===== src/rtl/rdata_uart_tx_pkg.sv =====
// Shared types and UART framing constants for the read-response UART return path.
package rdata_uart_tx_pkg;

    localparam logic UART_START_BIT = 1'b0;
    localparam logic UART_STOP_BIT  = 1'b1;
    localparam int   UART_DATA_BITS = 8;

    // Transmitter sequencing: one START, eight DATA bits, one STOP per byte.
    typedef enum logic [1:0] {
        ST_IDLE,
        ST_START,
        ST_DATA,
        ST_STOP
    } tx_state_e;

    // One captured read response as stored in the FIFO.
    typedef struct packed {
        logic [7:0] adr;
        logic [7:0] dat;
    } rd_entry_t;

endpackage


===== src/rtl/rdata_uart_tx_sync_fifo.sv =====
// Single-clock FIFO; read data is presented combinationally from the read pointer.
module rdata_uart_tx_sync_fifo #(
    parameter int WIDTH = 16,
    parameter int DEPTH = 16
) (
    input  logic                     clk_i,
    input  logic                     rst_i,
    input  logic                     push_i,
    input  logic [WIDTH-1:0]         push_data_i,
    input  logic                     pop_i,
    output logic [WIDTH-1:0]         pop_data_o,
    output logic                     empty_o,
    output logic [$clog2(DEPTH):0]   count_o
);

    localparam int AW = $clog2(DEPTH);

    logic [WIDTH-1:0] mem_q [DEPTH];
    logic [AW-1:0]    wr_ptr_q, wr_ptr_d;
    logic [AW-1:0]    rd_ptr_q, rd_ptr_d;
    logic [AW:0]      count_q, count_d;
    logic             full;
    logic             push_ok;
    logic             pop_ok;

    assign full       = (count_q == (AW+1)'(DEPTH));
    assign empty_o    = (count_q == '0);
    assign count_o    = count_q;
    assign pop_data_o = mem_q[rd_ptr_q];

    // Next-pointer and occupancy; a push into a full FIFO is only legal alongside a pop.
    always_comb begin
        // NOTE: every output of this block gets a default first so no path leaves it unassigned (no latch).
        push_ok  = push_i & (~full | pop_i);
        pop_ok   = pop_i & ~empty_o;
        wr_ptr_d = wr_ptr_q;
        rd_ptr_d = rd_ptr_q;
        count_d  = count_q;
        if (push_ok) wr_ptr_d = wr_ptr_q + AW'(1);
        if (pop_ok)  rd_ptr_d = rd_ptr_q + AW'(1);
        case ({push_ok, pop_ok})
            2'b10:   count_d = count_q + (AW+1)'(1);
            2'b01:   count_d = count_q - (AW+1)'(1);
            default: count_d = count_q;
        endcase
    end

    // Pointer and occupancy registers.
    always_ff @(posedge clk_i or posedge rst_i) begin
        // NOTE: state registers use <= so every flop samples pre-edge values regardless of statement order.
        if (rst_i) begin
            wr_ptr_q <= '0;
            rd_ptr_q <= '0;
            count_q  <= '0;
        end else begin
            wr_ptr_q <= wr_ptr_d;
            rd_ptr_q <= rd_ptr_d;
            count_q  <= count_d;
        end
    end

    // Storage array write port.
    always_ff @(posedge clk_i) begin
        // NOTE: storage is deliberately not reset; the pointers alone decide which entries are valid.
        if (push_ok) mem_q[wr_ptr_q] <= push_data_i;
    end

endmodule


===== src/rtl/rdata_uart_tx.sv =====
// Captures acknowledged Wishbone reads, buffers them and sends them as 8N1 UART frames.
module rdata_uart_tx
    import rdata_uart_tx_pkg::*;
#(
    parameter int CLK_DIV = 434,
    parameter int DEPTH   = 16,
    parameter bit TAG_EN  = 1'b1
) (
    input  logic       clk_i,
    input  logic       rst_i,
    input  logic       stb_i,
    input  logic       we_i,
    input  logic [7:0] adr_i,
    input  logic       ack_i,
    input  logic [7:0] dat_i,
    output logic       dout,
    output logic       busy,
    output logic       overflow
);

    localparam int AW = $clog2(DEPTH);
    localparam int TW = $clog2(CLK_DIV);
    localparam logic [TW-1:0] TIMER_LOAD = TW'(CLK_DIV - 1);

    tx_state_e   state_q, state_d;
    logic [TW-1:0] timer_q, timer_d;
    logic [2:0]  idx_q, idx_d;
    logic [7:0]  shreg_q, shreg_d;
    logic [7:0]  dat_hold_q, dat_hold_d;
    logic        last_q, last_d;
    logic        armed_q, armed_d;
    logic        overflow_q, overflow_d;
    logic        dout_q, dout_d;
    logic        busy_q, busy_d;

    logic        hit;
    logic        take_entry;
    logic        fifo_push;
    logic        fifo_pop;
    logic        fifo_full;
    logic        fifo_empty;
    logic [AW:0] fifo_count;
    rd_entry_t   fifo_wdata;
    rd_entry_t   fifo_rdata;

    rdata_uart_tx_sync_fifo #(
        .WIDTH ($bits(rd_entry_t)),
        .DEPTH (DEPTH)
    ) u_fifo (
        .clk_i       (clk_i),
        .rst_i       (rst_i),
        .push_i      (fifo_push),
        .push_data_i (fifo_wdata),
        .pop_i       (fifo_pop),
        .pop_data_o  (fifo_rdata),
        .empty_o     (fifo_empty),
        .count_o     (fifo_count)
    );

    assign fifo_full = (fifo_count == (AW+1)'(DEPTH));

    // Capture: one push per bus cycle, re-armed once the strobe drops; drops set a sticky flag.
    always_comb begin
        hit        = stb_i & ~we_i & ack_i & armed_q;
        fifo_wdata = '{adr: adr_i, dat: dat_i};
        fifo_push  = hit & (~fifo_full | fifo_pop);
        overflow_d = overflow_q | (hit & fifo_full & ~fifo_pop);
        armed_d    = armed_q;
        if (hit)         armed_d = 1'b0;
        else if (!stb_i) armed_d = 1'b1;
    end

    // UART sequencer: bit timer, bit index, entry pop and registered line/busy values.
    always_comb begin
        state_d    = state_q;
        timer_d    = timer_q;
        idx_d      = idx_q;
        shreg_d    = shreg_q;
        dat_hold_d = dat_hold_q;
        last_d     = last_q;
        take_entry = 1'b0;
        fifo_pop   = 1'b0;

        case (state_q)
            ST_IDLE: begin
                if (!fifo_empty) take_entry = 1'b1;
            end
            ST_START: begin
                if (timer_q == '0) begin
                    state_d = ST_DATA;
                    idx_d   = '0;
                    timer_d = TIMER_LOAD;
                end else begin
                    timer_d = timer_q - TW'(1);
                end
            end
            ST_DATA: begin
                if (timer_q == '0) begin
                    timer_d = TIMER_LOAD;
                    if (idx_q == 3'(UART_DATA_BITS - 1)) state_d = ST_STOP;
                    else                                  idx_d   = idx_q + 3'd1;
                end else begin
                    timer_d = timer_q - TW'(1);
                end
            end
            ST_STOP: begin
                if (timer_q == '0) begin
                    if (!last_q) begin
                        // Address byte just went out; follow with the held data byte.
                        shreg_d = dat_hold_q;
                        last_d  = 1'b1;
                        state_d = ST_START;
                        timer_d = TIMER_LOAD;
                    end else if (!fifo_empty) begin
                        take_entry = 1'b1;
                    end else begin
                        state_d = ST_IDLE;
                    end
                end else begin
                    timer_d = timer_q - TW'(1);
                end
            end
            default: state_d = ST_IDLE;
        endcase

        if (take_entry) begin
            fifo_pop   = 1'b1;
            shreg_d    = TAG_EN ? fifo_rdata.adr : fifo_rdata.dat;
            dat_hold_d = fifo_rdata.dat;
            last_d     = (TAG_EN == 1'b0);
            state_d    = ST_START;
            timer_d    = TIMER_LOAD;
        end

        case (state_d)
            ST_START: dout_d = UART_START_BIT;
            ST_DATA:  dout_d = shreg_d[idx_d];
            default:  dout_d = UART_STOP_BIT;
        endcase

        // A pop always lands in START, so without a pop the FIFO is non-empty next cycle
        // exactly when it is non-empty now or is being pushed.
        busy_d = (state_d != ST_IDLE) | ~fifo_empty | fifo_push;
    end

    // State registers; reset aborts any frame in flight and returns the line to idle-high.
    always_ff @(posedge clk_i or posedge rst_i) begin
        if (rst_i) begin
            state_q    <= ST_IDLE;
            timer_q    <= '0;
            idx_q      <= '0;
            shreg_q    <= '0;
            dat_hold_q <= '0;
            last_q     <= 1'b0;
            armed_q    <= 1'b1;
            overflow_q <= 1'b0;
            dout_q     <= UART_STOP_BIT;
            busy_q     <= 1'b0;
        end else begin
            state_q    <= state_d;
            timer_q    <= timer_d;
            idx_q      <= idx_d;
            shreg_q    <= shreg_d;
            dat_hold_q <= dat_hold_d;
            last_q     <= last_d;
            armed_q    <= armed_d;
            overflow_q <= overflow_d;
            dout_q     <= dout_d;
            busy_q     <= busy_d;
        end
    end

    assign dout     = dout_q;
    assign busy     = busy_q;
    assign overflow = overflow_q;

endmodule


===== config.mk =====
export PLATFORM = asap7
export DESIGN_NAME = rdata_uart_tx
export DESIGN_NICKNAME = d
export VERILOG_FILES = /design/src/rtl/rdata_uart_tx_pkg.sv /design/src/rtl/rdata_uart_tx_sync_fifo.sv /design/src/rtl/rdata_uart_tx.sv
export SDC_FILE = /design/constraint.sdc
export NUM_CORES = 1
export LEC_CHECK = 0
export BUFFER_PORTS_ARGS = -buffer_cell BUFx2_ASAP7_75t_R
export CORE_MARGIN = 2.5
export CORE_UTILIZATION = 63
export CORNER = BC
export CTS_CLUSTER_SIZE = 8
export DETAILED_ROUTE_END_ITERATION = 10
export PLACE_DENSITY = 0.82
export SYNTH_ARGS = -nofsm -noshare
export SYNTH_HDL_FRONTEND = slang
export SYNTH_HIERARCHICAL = 1
export SYNTH_MINIMUM_KEEP_SIZE = 0
export SYNTH_SLANG_ARGS = --single-unit
export TNS_END_PERCENT = 30

===== constraint.sdc =====
# times in ps, capacitances in fF
create_clock -name clk_i -period 515 [get_ports clk_i]
set_input_delay 77.25 -clock clk_i [delete_from_list [all_inputs] [get_ports clk_i]]
set_output_delay 77.25 -clock clk_i [all_outputs]
set_load 1 [all_outputs]

Yosys cells after proc, flatten, opt, wreduce, memory -nomap -nowiden
Memory sizes are Yosys's and may differ from the RTL's.
Index checks and enable logic that the tools add are counted.
- logic and storage cells: 96
- input bits: 21
- memories kept: 1
- output and inout port bits: 3
- register bits after elaboration: 48
- memory bits (writable): 256
- memory list (name ; words ; width ; read ports ; clocked after memory_dff ; wr ports ; RTL line ; text):
    u_fifo.mem_q ; 16 ; 16 ; 1 ; 0 ; 1 ; rdata_uart_tx_sync_fifo.sv:18 ; logic [WIDTH-1:0] mem_q [DEPTH];
- order comparisons: 1
- reductions and logical operators: 11
- equality and inequality tests: 11
- add/sub/neg operators: 6
- bitwise gates (word level): 16
- muxes and demuxes: 37
- operators by type and width (kind ; count):
    2-to-1 mux 9 bit ; 4
    2-to-1 mux 8 bit ; 4
    one-hot mux 9 bit (2 select lines) ; 1
    2-to-1 mux 2 bit ; 7
    2-to-1 mux 1 bit ; 12
    one-hot mux 5 bit (2 select lines) ; 1
    logical NOT 9 bit ; 1
    2-to-1 mux 3 bit ; 3
    subtractor 9 x 1 -> 9 bit, second input constant ; 1
    adder 4 x 1 -> 4 bit, second input constant ; 2
    bitwise AND 1 bit ; 8
    equality test 2 bit, second input constant ; 4
    nonzero test 2 bit ; 4
    equality test 2 x 1 -> 1 bit, second input constant ; 3
    one-hot mux 2 bit (3 select lines) ; 1
    one-hot mux 3 bit (2 select lines) ; 1
    adder 5 x 1 -> 5 bit, second input constant ; 1
    equality test 5 bit, second input constant ; 1
    logical NOT 5 bit ; 1
    subtractor 5 x 1 -> 5 bit, second input constant ; 1
    < comparator 3 x 4 -> 1 bit, second input constant ; 1
    != test 4 bit, second input constant ; 1
    inverter 1 bit ; 4
    bitwise OR 1 bit ; 4
    other kinds (9) ; 11

Longest topological paths before layout
Gate-level depths: netlist of the first run.
- depth after elaboration: 11
- gate-level depth with buffers: 19
- depth with buffers taken out: 16

Modules after synthesis
Netlist of the first run, hierarchy kept.
- by module, submodules not included (module ; area an instance (um^2) ; cells each ; seq. area each (um^2) ; times used):
    rdata_uart_tx_sync_fifo ; 189.030 ; 1562 ; 79.578 ; 1
    rdata_uart_tx ; 29.145 ; 198 ; 13.268 ; 1

Least setup slack after synthesis of the first run
Ideal clock, no wire load.
- kind: reg-to-reg
- start point: register u_fifo.count_q[3], in the netlist u_fifo/count_o[3]
- end point: register u_fifo.count_q[3], in the netlist u_fifo/count_o[3]
- buffers on the path: 3
- path slack: 110.2 ps
- data arrival time: 397.4 ps
- period minus slack after synthesis: 404.8 ps
- library setup time: 7.4 ps
- data required time: 507.6 ps
- stages on the path, launching flop included: 20
- path through: DFFASRHQNx1 -> BUFx4f -> AND5x1 -> INVx1 -> AND5x2 -> NOR2x2 -> INVx4 -> BUFx12f -> OR3x1 -> NAND2x1 -> INVx1 -> BUFx3 -> NOR3x1 -> FAx1 -> INVx1 -> FAx1 -> INVx1 -> OR5x1 -> OAI21x1 -> NOR3x1
- cells in the longest elaborated chain, start to end: 11
- elaborated cells between the ends (all ways): 19
- classes of those cells: add/sub: 2; eq/ne: 3; mux: 6; bitwise: 6; reduce/logical: 2
- ends and longest elaborated chain (item ; RTL line ; text):
    start: declaration ; rdata_uart_tx_sync_fifo.sv:21 ; logic [AW:0] count_q, count_d;
    start signal: assignment ; rdata_uart_tx_sync_fifo.sv:58 ; count_q <= count_d;
    logical NOT 5 bit (*) ; rdata_uart_tx_sync_fifo.sv:27 ; assign empty_o = (count_q == '0);
    via fifo_empty ; rdata_uart_tx.sv:41 ; logic fifo_empty;
    2-to-1 mux 1 bit (*) ; rdata_uart_tx.sv:86, rdata_uart_tx.sv:114 ;
    2-to-1 mux 1 bit ; rdata_uart_tx.sv:108 ; if (!last_q) begin
    2-to-1 mux 1 bit ; rdata_uart_tx.sv:107 ; if (timer_q == '0) begin
    one-hot mux 1 bit (2 select lines) (*) ; rdata_uart_tx.sv:84 ; case (state_q)
    2-to-1 mux 1 bit (*) ; rdata_uart_tx.sv:126 ; if (take_entry) begin
    via fifo_pop ; rdata_uart_tx.sv:39 ; logic fifo_pop;
    bitwise OR 1 bit (*) ; rdata_uart_tx.sv:66 ; fifo_push = hit & (~fifo_full | fifo_pop);
    bitwise AND 1 bit (*) ; rdata_uart_tx.sv:66 ;
    via fifo_push ; rdata_uart_tx.sv:38 ; logic fifo_push;
    bitwise AND 1 bit (*) ; rdata_uart_tx_sync_fifo.sv:34 ; push_ok = push_i & (~full | pop_i);
    equality test 2 x 1 -> 1 bit / equality test 2 bit (equally long branches) ; rdata_uart_tx_sync_fifo.sv:41 ; case ({push_ok, pop_ok})
    one-hot mux 5 bit (2 select lines) / nonzero test 2 bit (equally long branches) ; - ;
Mark *: on every way through the listed nets, which the timed path passes. The rest lies on a longest branch.
A chain may end at the register's enable or synchronous reset.

Worst setup path after layout of the first run
- start point: register u_fifo.count_q[3], in the netlist u_fifo/count_o[3]
- end point: memory u_fifo.mem_q[7][6]
- cells in the longest elaborated chain, start to end: 11
- elaborated cells between the ends (all ways): 13
- classes of those cells: eq/ne: 1; mux: 7; bitwise: 4; reduce/logical: 1
- ends and longest elaborated chain (item ; RTL line ; text):
    logical NOT 5 bit (*) ; rdata_uart_tx_sync_fifo.sv:27 ;
    via fifo_empty ; rdata_uart_tx.sv:41 ;
    2-to-1 mux 1 bit (*) ; rdata_uart_tx.sv:86, rdata_uart_tx.sv:114 ;
    2-to-1 mux 1 bit ; rdata_uart_tx.sv:108 ;
    2-to-1 mux 1 bit ; rdata_uart_tx.sv:107 ;
    one-hot mux 1 bit (2 select lines) (*) ; rdata_uart_tx.sv:84 ;
    2-to-1 mux 1 bit (*) ; rdata_uart_tx.sv:126 ;
    bitwise OR 1 bit (*) ; rdata_uart_tx.sv:66 ;
    bitwise AND 1 bit (*) ; rdata_uart_tx.sv:66 ;
    via fifo_push ; rdata_uart_tx.sv:38 ;
    bitwise AND 1 bit (*) ; rdata_uart_tx_sync_fifo.sv:34 ;
    2-to-1 mux 1 bit (*) ; rdata_uart_tx_sync_fifo.sv:65 ; if (push_ok) mem_q[wr_ptr_q] <= push_data_i;
    2-to-1 mux 1 bit (implied by the code) (*) ; rdata_uart_tx_sync_fifo.sv:65 ;
    end: declaration ; rdata_uart_tx_sync_fifo.sv:18 ;
Marks and branches as above.

==> results of run 1 <==
## routing by layer
layer	GRT usage	vias to the layer above	routed length, um	part of all wire
M6	0	0	0	0
M5	0.01992	0	129	0.027
M7	0	-	0	0
M3	0.2048	1337	2329	0.49
M1	-	5837	-	-
M4	0.02315	152	651	0.14
M2	0.2236	8360	1611	0.34
## cells in the mapped netlist (all sizes together)
| cell type | n |
|---|---|
| INV | 286 |
| DFFHQN | 256 |
| AO21 | 234 |
| AND3 | 202 |
| NAND2 | 191 |
| BUF | 143 |
| OA211 | 133 |
| OA21 | 53 |
| DFFASRHQN | 48 |
| AOI21 | 41 |
| OA33 | 34 |
| AND2 | 28 |
| OR3 | 21 |
| NOR2 | 16 |
| OR2 | 13 |
| AOI211 | 10 |
| XNOR2 | 8 |
| AND4 | 7 |
| OR5 | 5 |
| AO31 | 4 |
| OAI21 | 4 |
| OR4 | 4 |
| XOR2 | 4 |
| AND5 | 3 |
| AO221 | 2 |
| FA | 2 |
| NAND3 | 2 |
| NOR3 | 2 |
| TIEHI | 2 |
| AO211 | 1 |
| AOI22 | 1 |
## layout make-up
cell class / instances / area, sq um / area share
multi-input combinational: 1025 / 101.7 / 0.4514
sequential: 304 / 92.85 / 0.4121
inverter: 286 / 12.60 / 0.05592
clock buffer: 54 / 8.165 / 0.03624
tap: 136 / 3.966 / 0.01760
timing repair buffer: 46 / 3.922 / 0.01741
tie: 48 / 2.100 / 0.009320
## stage by stage
| step | std cells | hold WS [ps] |
|---|---|---|
| final | 1899 | 12.74 |
| after global routing | 1899 | 8.152 |
| after CTS | 1899 | 9.375 |
| after detailed placement | 1845 | 37.48 |
| after global placement | 1845 | 37.30 |
| after floorplan | 1806 | 35.82 |
## state kept, by name (all words and copies together), names as in the netlist, 2 cells and up
name	count
u_fifo/rd_ptr_q	4
state_q	2
dat_hold_q	8
u_fifo/mem_q	256
shreg_q	8
idx_q	3
u_fifo/count_o	5
u_fifo/wr_ptr_q	4
timer_q	9
## cell families (layout without fill, tap and decap cells)
family / Yosys count / after routing / synth area share
xor+xnor: 12 / 12 / 0.008821
flops: 304 / 304 / 0.4256
fa+ha+maj: 2 / 2 / 0.001871
other cells: 2 / 48 / 0.0004010
simple gates: 494 / 494 / 0.2035
compound gates: 517 / 517 / 0.2519
buf+inv: 429 / 386 / 0.1080
## worst paths after layout
path,cells after the start,endpoint,slack (ps)
setup / recovery,13,u_fifo/mem_q[7][6],50
hold / removal,2,armed_q,13
setup reg to reg,13,u_fifo/mem_q[7][6],50
hold reg to reg,1,overflow,37
max in group asynchronous,2,dout,377
min in group asynchronous,2,u_fifo/rd_ptr_q[0],24
## where the power goes
group          internal [uW]  switching, uW
Sequential              1500            215
Combinational            497            521
Clock                    395            310
Total                   2400           1050
## worst max-delay path, cell delays in order (launching register included)
cell,delay (ps)
DFFASRHQNx1,62
AND5x1,48
INVx1,15
AND5x2,26
NOR2x2,12
INVx4,15
OR3x1,28
NAND2x1,14
INVx1,8
BUFx3,20
INVx1,29
AOI211x1,51
NAND2x1,89
AO21x1,25
## cells in the final DEF, fill, tap and decap left out, types with 2 or more instances in the layout
cell type,instances
INVx1,283
DFFHQNx1,256
AO21x1,234
AND3x1,202
NAND2x1,190
OA211x2,133
OA21x2,53
DFFASRHQNx1,48
TIEHIx1,48
AOI21x1,41
BUFx8,40
OA33x2,34
BUFx2,32
AND2x2,28
OR3x1,21
BUFx3,19
NOR2x1,15
OR2x2,13
AOI211x1,10
XNOR2x2,8
AND4x1,5
OR5x1,5
BUFx4,5
XOR2x2,4
OAI21x1,4
AO31x2,4
OR4x1,4
BUFx6f,4
AND5x2,2
AO221x1,2
AND4x2,2
NAND3x1,2
NOR3x1,2
FAx1,2
==> flow_metrics.py, run 1 <==
metrics = {
    "synthesis": {
        "synth_cell_types": 42,
        "synth_area_leaders": "DFFHQNx1, AO21x1, DFFASRHQNx1, AND3x1, NAND2x1",
        "yosysSeqAreaShare": 0.4256,
        "synthCells": 1760,
        "avgSynthCellArea_sq_um": 0.1240,
        "yosysWarnings": 33,
        "netlist_area_sq_um": 218.2,
        "yosys_register_bits": 304,
        "synthDominantCellAreaShare": 0.3422,
        "synth_top_cell_by_area": "DFFHQNx1",
    },
    "die": {
        "die_x_um": 23.61,
        "rows": 68,
        "ios": 24,
        "coreArea_sq_um": 340.1,
        "die_area_sq_um": 557.4,
        "die_y_um": 23.61,
        "start_util": 0.6416,
    },
    "clock_network": {
        "clockBufferDepth": 3,
        "cts_buffers": 43,
        "root_buffer": "BUFx4",
        "postCtsHoldBufs": 0,
        "cts.sinks": 304,
        "cts_resized": 0,
        "clock_latency_ps": 73,
        "cts_tree": "built",
        "clk_pin_slew_ps": 10,
        "cts_setup_buffers": 0,
        "htree_levels": 2,
    },
    "placed_design": {
        "place_area_sq_um": 217.1,
        "gp_congestion": 0.5595,
        "io_buffers": 23,
        "hpwl_um": 2886,
        "preCtsSetupSlack_ps": 54.85,
    },
    "timing": {
        "clock_skew_ps": 5.626,
        "finalCritPeriodShare": 0.9034,
        "rsz0062_at_grt": "false",
        "worst_pin_slew_ps": 219.9,
        "fmax_mhz": 2149,
        "finalCriticalPeriod_ps": 465.2,
        "timing.final.max_slew_violations": 0,
        "hold_viol": 0,
        "final.setup.worst_slack_ps": 49.76,
        "setup-violations-final": 0,
        "max_slew_margin": 0.3129,
        "fin_tns_setup_ps": 0,
    },
    "global_route": {
        "grt_max_degree": 68,
        "grt_pass1_vias": 13810,
        "grt_overflow": 0,
        "track_usage": 0.09762,
        "grt_pass1_wl_um": 7168,
    },
    "power": {
        "p_leak_uw": 0.1416,
        "powerDensity_mw_per_mm2": 15270,
        "power_uw": 3441,
        "peakVddDrop_mv": 6.621,
    },
    "route": {
        "wirelength_um": 4721,
        "vias": 15690,
        "drt_iter0_drc": 503,
        "dr.pass1.iters": 5,
        "drc": 0,
        "via_per_inst": 8.260,
        "final_antenna_net_count": 0,
        "post_drt_wl_per_cell_um": 2.486,
    },
    "hold_path": {
        "hold_start": "stb_i",
        "holdCritPathClass": "in -> reg",
    },
    "cells_and_area": {
        "nets": 1777,
        "diodes": 0,
        "stdcell_area_sq_um": 225.3,
        "drive_gt1_frac": 0.2195,
        "fill_cells": 1731,
        "synthToLayoutAreaGrowth_pct": 3.255,
        "final_util": 0.6625,
    },
    "worst_setup_path": {
        "r2r-start": "u_fifo/count_o[3]",
        "crit_type": "reg -> reg",
        "startpoint": "u_fifo/count_o[3]",
        "startpoint_type": "flip-flop",
        "cp_max_fo": 16,
        "cp.arrival_ps": 526,
        "crit_path_end_kind": "flip-flop",
        "worstPathRequired_ps": 575,
    },
    "status": {
        "outcome": "finished, final reports clean",
    },
    "run": {
        "max-cap-violations": 0,
    },
}
No activity file was read; power rests on OpenSTA's default activity.
==> run 2, diff against run 1 <==
Settings changed: BUFFER_PORTS_ARGS -buffer_cell BUFx2_ASAP7_75t_R to -buffer_cell BUFx3_ASAP7_75t_R.
==> run 2 against run 1 <==
Compared with the run above: the flow now finishes with violations (slew limit); register-to-register slack better by 10 ps; clock power grew 3.3%; worst setup slack gained 10 ps; via count down 1.8%; utilization hardly changed; wire length decreased by 1.3%; fmax increased by 2.3%; die area stayed put; critical path type unchanged; largest power group unchanged; highest routed layer unchanged.
==> flow_metrics.py, run 2 (synthesized netlist as in run 1, its figures left out) <==
metrics = {
    "route": {
        "final_antenna_net_count": 0,
        "wirelength_um": 4660,
        "drt_iter0_drc": 452,
        "dr.pass1.iters": 4,
        "via_per_inst": 8.131,
        "drc": 0,
        "post_drt_wl_per_cell_um": 2.460,
        "vias": 15400,
    },
    "worst_setup_path": {
        "worstPathRequired_ps": 578,
        "cp_max_fo": 16,
        "crit_slowest_cell": "DFFASRHQNx1",
        "r2r_slack_ps": 60,
        "cp_common_cell": "INVx1",
        "r2r_end": "u_fifo/mem_q[11][8]",
        "slowest_delay_ps": 62,
        "crit_path_end_kind": "flip-flop",
        "path_buf_inv": 5,
        "crit_type": "reg -> reg",
        "startpoint_type": "flip-flop",
        "r2r-start": "u_fifo/count_o[3]",
        "reg2reg_depth": 13,
        "critPathTopFamily": "simple AND/OR/NAND/NOR gates",
        "cp.arrival_ps": 517,
        "path_cells": "AND5x1 -> INVx1 -> AND5x2 -> NOR2x2 -> INVx4 -> OR3x1 -> NAND2x1 -> INVx1 -> INVx1 -> AOI211x1 -> BUFx3 -> NAND2x1 -> AO21x1",
    },
    "clock_network": {
        "cts_resized": 0,
        "clock_latency_ps": 75,
        "cts_setup_buffers": 0,
        "htree_levels": 2,
        "cts.sinks": 304,
        "postCtsHoldBufs": 0,
        "clockBufferDepth": 3,
        "cts_tree": "built",
        "clk_pin_slew_ps": 11,
        "cts_buffers": 43,
        "root_buffer": "BUFx4",
    },
    "cells_and_area": {
        "diodes": 0,
        "nets": 1771,
        "top_regs": "u_fifo/mem_q: 256 flops, timer_q: 9 flops",
        "final_common_cell": "INVx1",
        "regMostFlops": "u_fifo/mem_q",
        "largest_register_ffs": 256,
        "final_cell_mix": "INVx1, DFFHQNx1, AO21x1",
        "drive_gt1_frac": 0.2173,
        "synthToLayoutAreaGrowth_pct": 3.268,
    },
    "status": {
        "outcome": "finished with violations",
        "violations": "slew limit",
    },
    "power": {
        "pwr-share-comb": 0.294,
        "clkPwrFrac": 0.210,
        "peakVddDrop_mv": 5.453,
        "powerDensity_mw_per_mm2": 15370,
        "p_seq_frac": 0.496,
        "netSwitchingFraction": 0.3029,
        "p_leak_uw": 0.1413,
        "netSwitchingPower_uw": 1049,
        "p_int_uw": 2414,
    },
    "timing": {
        "hold_viol": 0,
        "clock_skew_ps": 6.440,
        "rsz0062_at_grt": "false",
        "max_slew_margin": -0.2558,
        "finalCritPeriodShare": 0.8831,
        "finalCriticalPeriod_ps": 454.8,
        "worst_pin_slew_ps": 401.9,
        "timing.final.max_slew_violations": 64,
        "whs_ps": 7.734,
        "fin_tns_setup_ps": 0,
        "setup-violations-final": 0,
        "fmax_mhz": 2199,
    },
    "die": {
        "die_x_um": 23.61,
        "rows": 68,
        "ios": 24,
        "die_area_sq_um": 557.4,
        "coreArea_sq_um": 340.1,
        "die_y_um": 23.61,
        "start_util": 0.6416,
    },
    "placed_design": {
        "gp_congestion": 0.5741,
        "hpwl_um": 2845,
        "io_buffers": 23,
    },
    "global_route": {
        "grt_overflow": 0,
        "grt_pass1_vias": 13890,
        "track_usage": 0.09691,
        "grt_pass1_wl_um": 7175,
        "grt_max_degree": 115,
    },
    "hold_path": {
        "holdCritPathClass": "in -> reg",
        "whs_path_depth": 2,
        "hold_start": "stb_i",
        "holdPathEnd": "armed_q",
    },
    "run": {
        "max-cap-violations": 0,
    },
}
## run 2: cell type report
cell class	count	area (sq um)
fillers	1735	114.8
multi-input cells	1025	101.7
flip-flops and latches	304	92.85
inverters	286	12.60
clock buffers	54	8.427
well taps	136	3.966
repair buffers	40	3.616
tie cells	48	2.100
clock inverters	1	0.07290
## run 2: worst register-to-register path: stages, from the launching register on
cell and delay (ps):
DFFASRHQNx1 62, AND5x1 49, INVx1 17, AND5x2 27, NOR2x2 13, INVx4 15, OR3x1 30, NAND2x1 14
INVx1 29, INVx1 42, AOI211x1 32, BUFx3 36, NAND2x1 54, AO21x1 25
## run 2: worst max-delay path by stage
| stage | start | end | slack (ps) | cells past startpoint |
|---|---|---|---|---|
| floorplan | u_fifo/count_o[3] | u_fifo/count_o[3] | 110 | 19 |
| global route | u_fifo/count_o[3] | u_fifo/mem_q[11][4] | 49 | 13 |
| CTS | u_fifo/count_o[3] | u_fifo/mem_q[11][8] | 69 | 13 |
| global placement | u_fifo/count_o[3] | u_fifo/mem_q[11][8] | 75 | 13 |
| finish | u_fifo/count_o[3] | u_fifo/mem_q[11][8] | 60 | 13 |
| detailed placement | u_fifo/count_o[3] | u_fifo/mem_q[11][6] | 69 | 13 |
## run 2: per-stage QoR
| step | total power (uW) | instance area (sq um) | setup WS (ps) | std cells | util |
|---|---|---|---|---|---|
| 6_report | 3464 | 225.3 | 60.19 | 1894 | 0.6625 |
| 5_1_grt | 3557 | 225.3 | 49.26 | 1894 | 0.6625 |
| 4_1_cts | 3452 | 225.3 | 69.04 | 1894 | 0.6625 |
| 3_5_place_dp | 2744 | 216.8 | 68.57 | 1839 | 0.6375 |
| 3_3_place_gp | 2728 | 216.8 | 75.46 | 1839 | 0.6375 |
| 2_1_floorplan | 2661 | 220.2 | 110.2 | 1806 | - |
## run 2: power by group through the flow
| stage | registers (uW) | clock network (uW) | logic, uW |
|---|---|---|---|
| 2_1_floorplan | 1700 | 0 | 957 |
| 3_3_place_gp | 1740 | 0 | 989 |
| 3_5_place_dp | 1740 | 0 | 1000 |
| 4_1_cts | 1720 | 727 | 1010 |
| 5_1_grt | 1730 | 760 | 1060 |
| 6_report | 1720 | 727 | 1020 |
## run 2: layer usage
metal  GRT usage  vias up  wire length, um
M6             0        0                0
M4       0.02447      139              571
M1             -     5826                -
M2        0.2264     8305             1697
M3        0.1943     1130             2229
M7             0        -                0
M5       0.02518        0              161
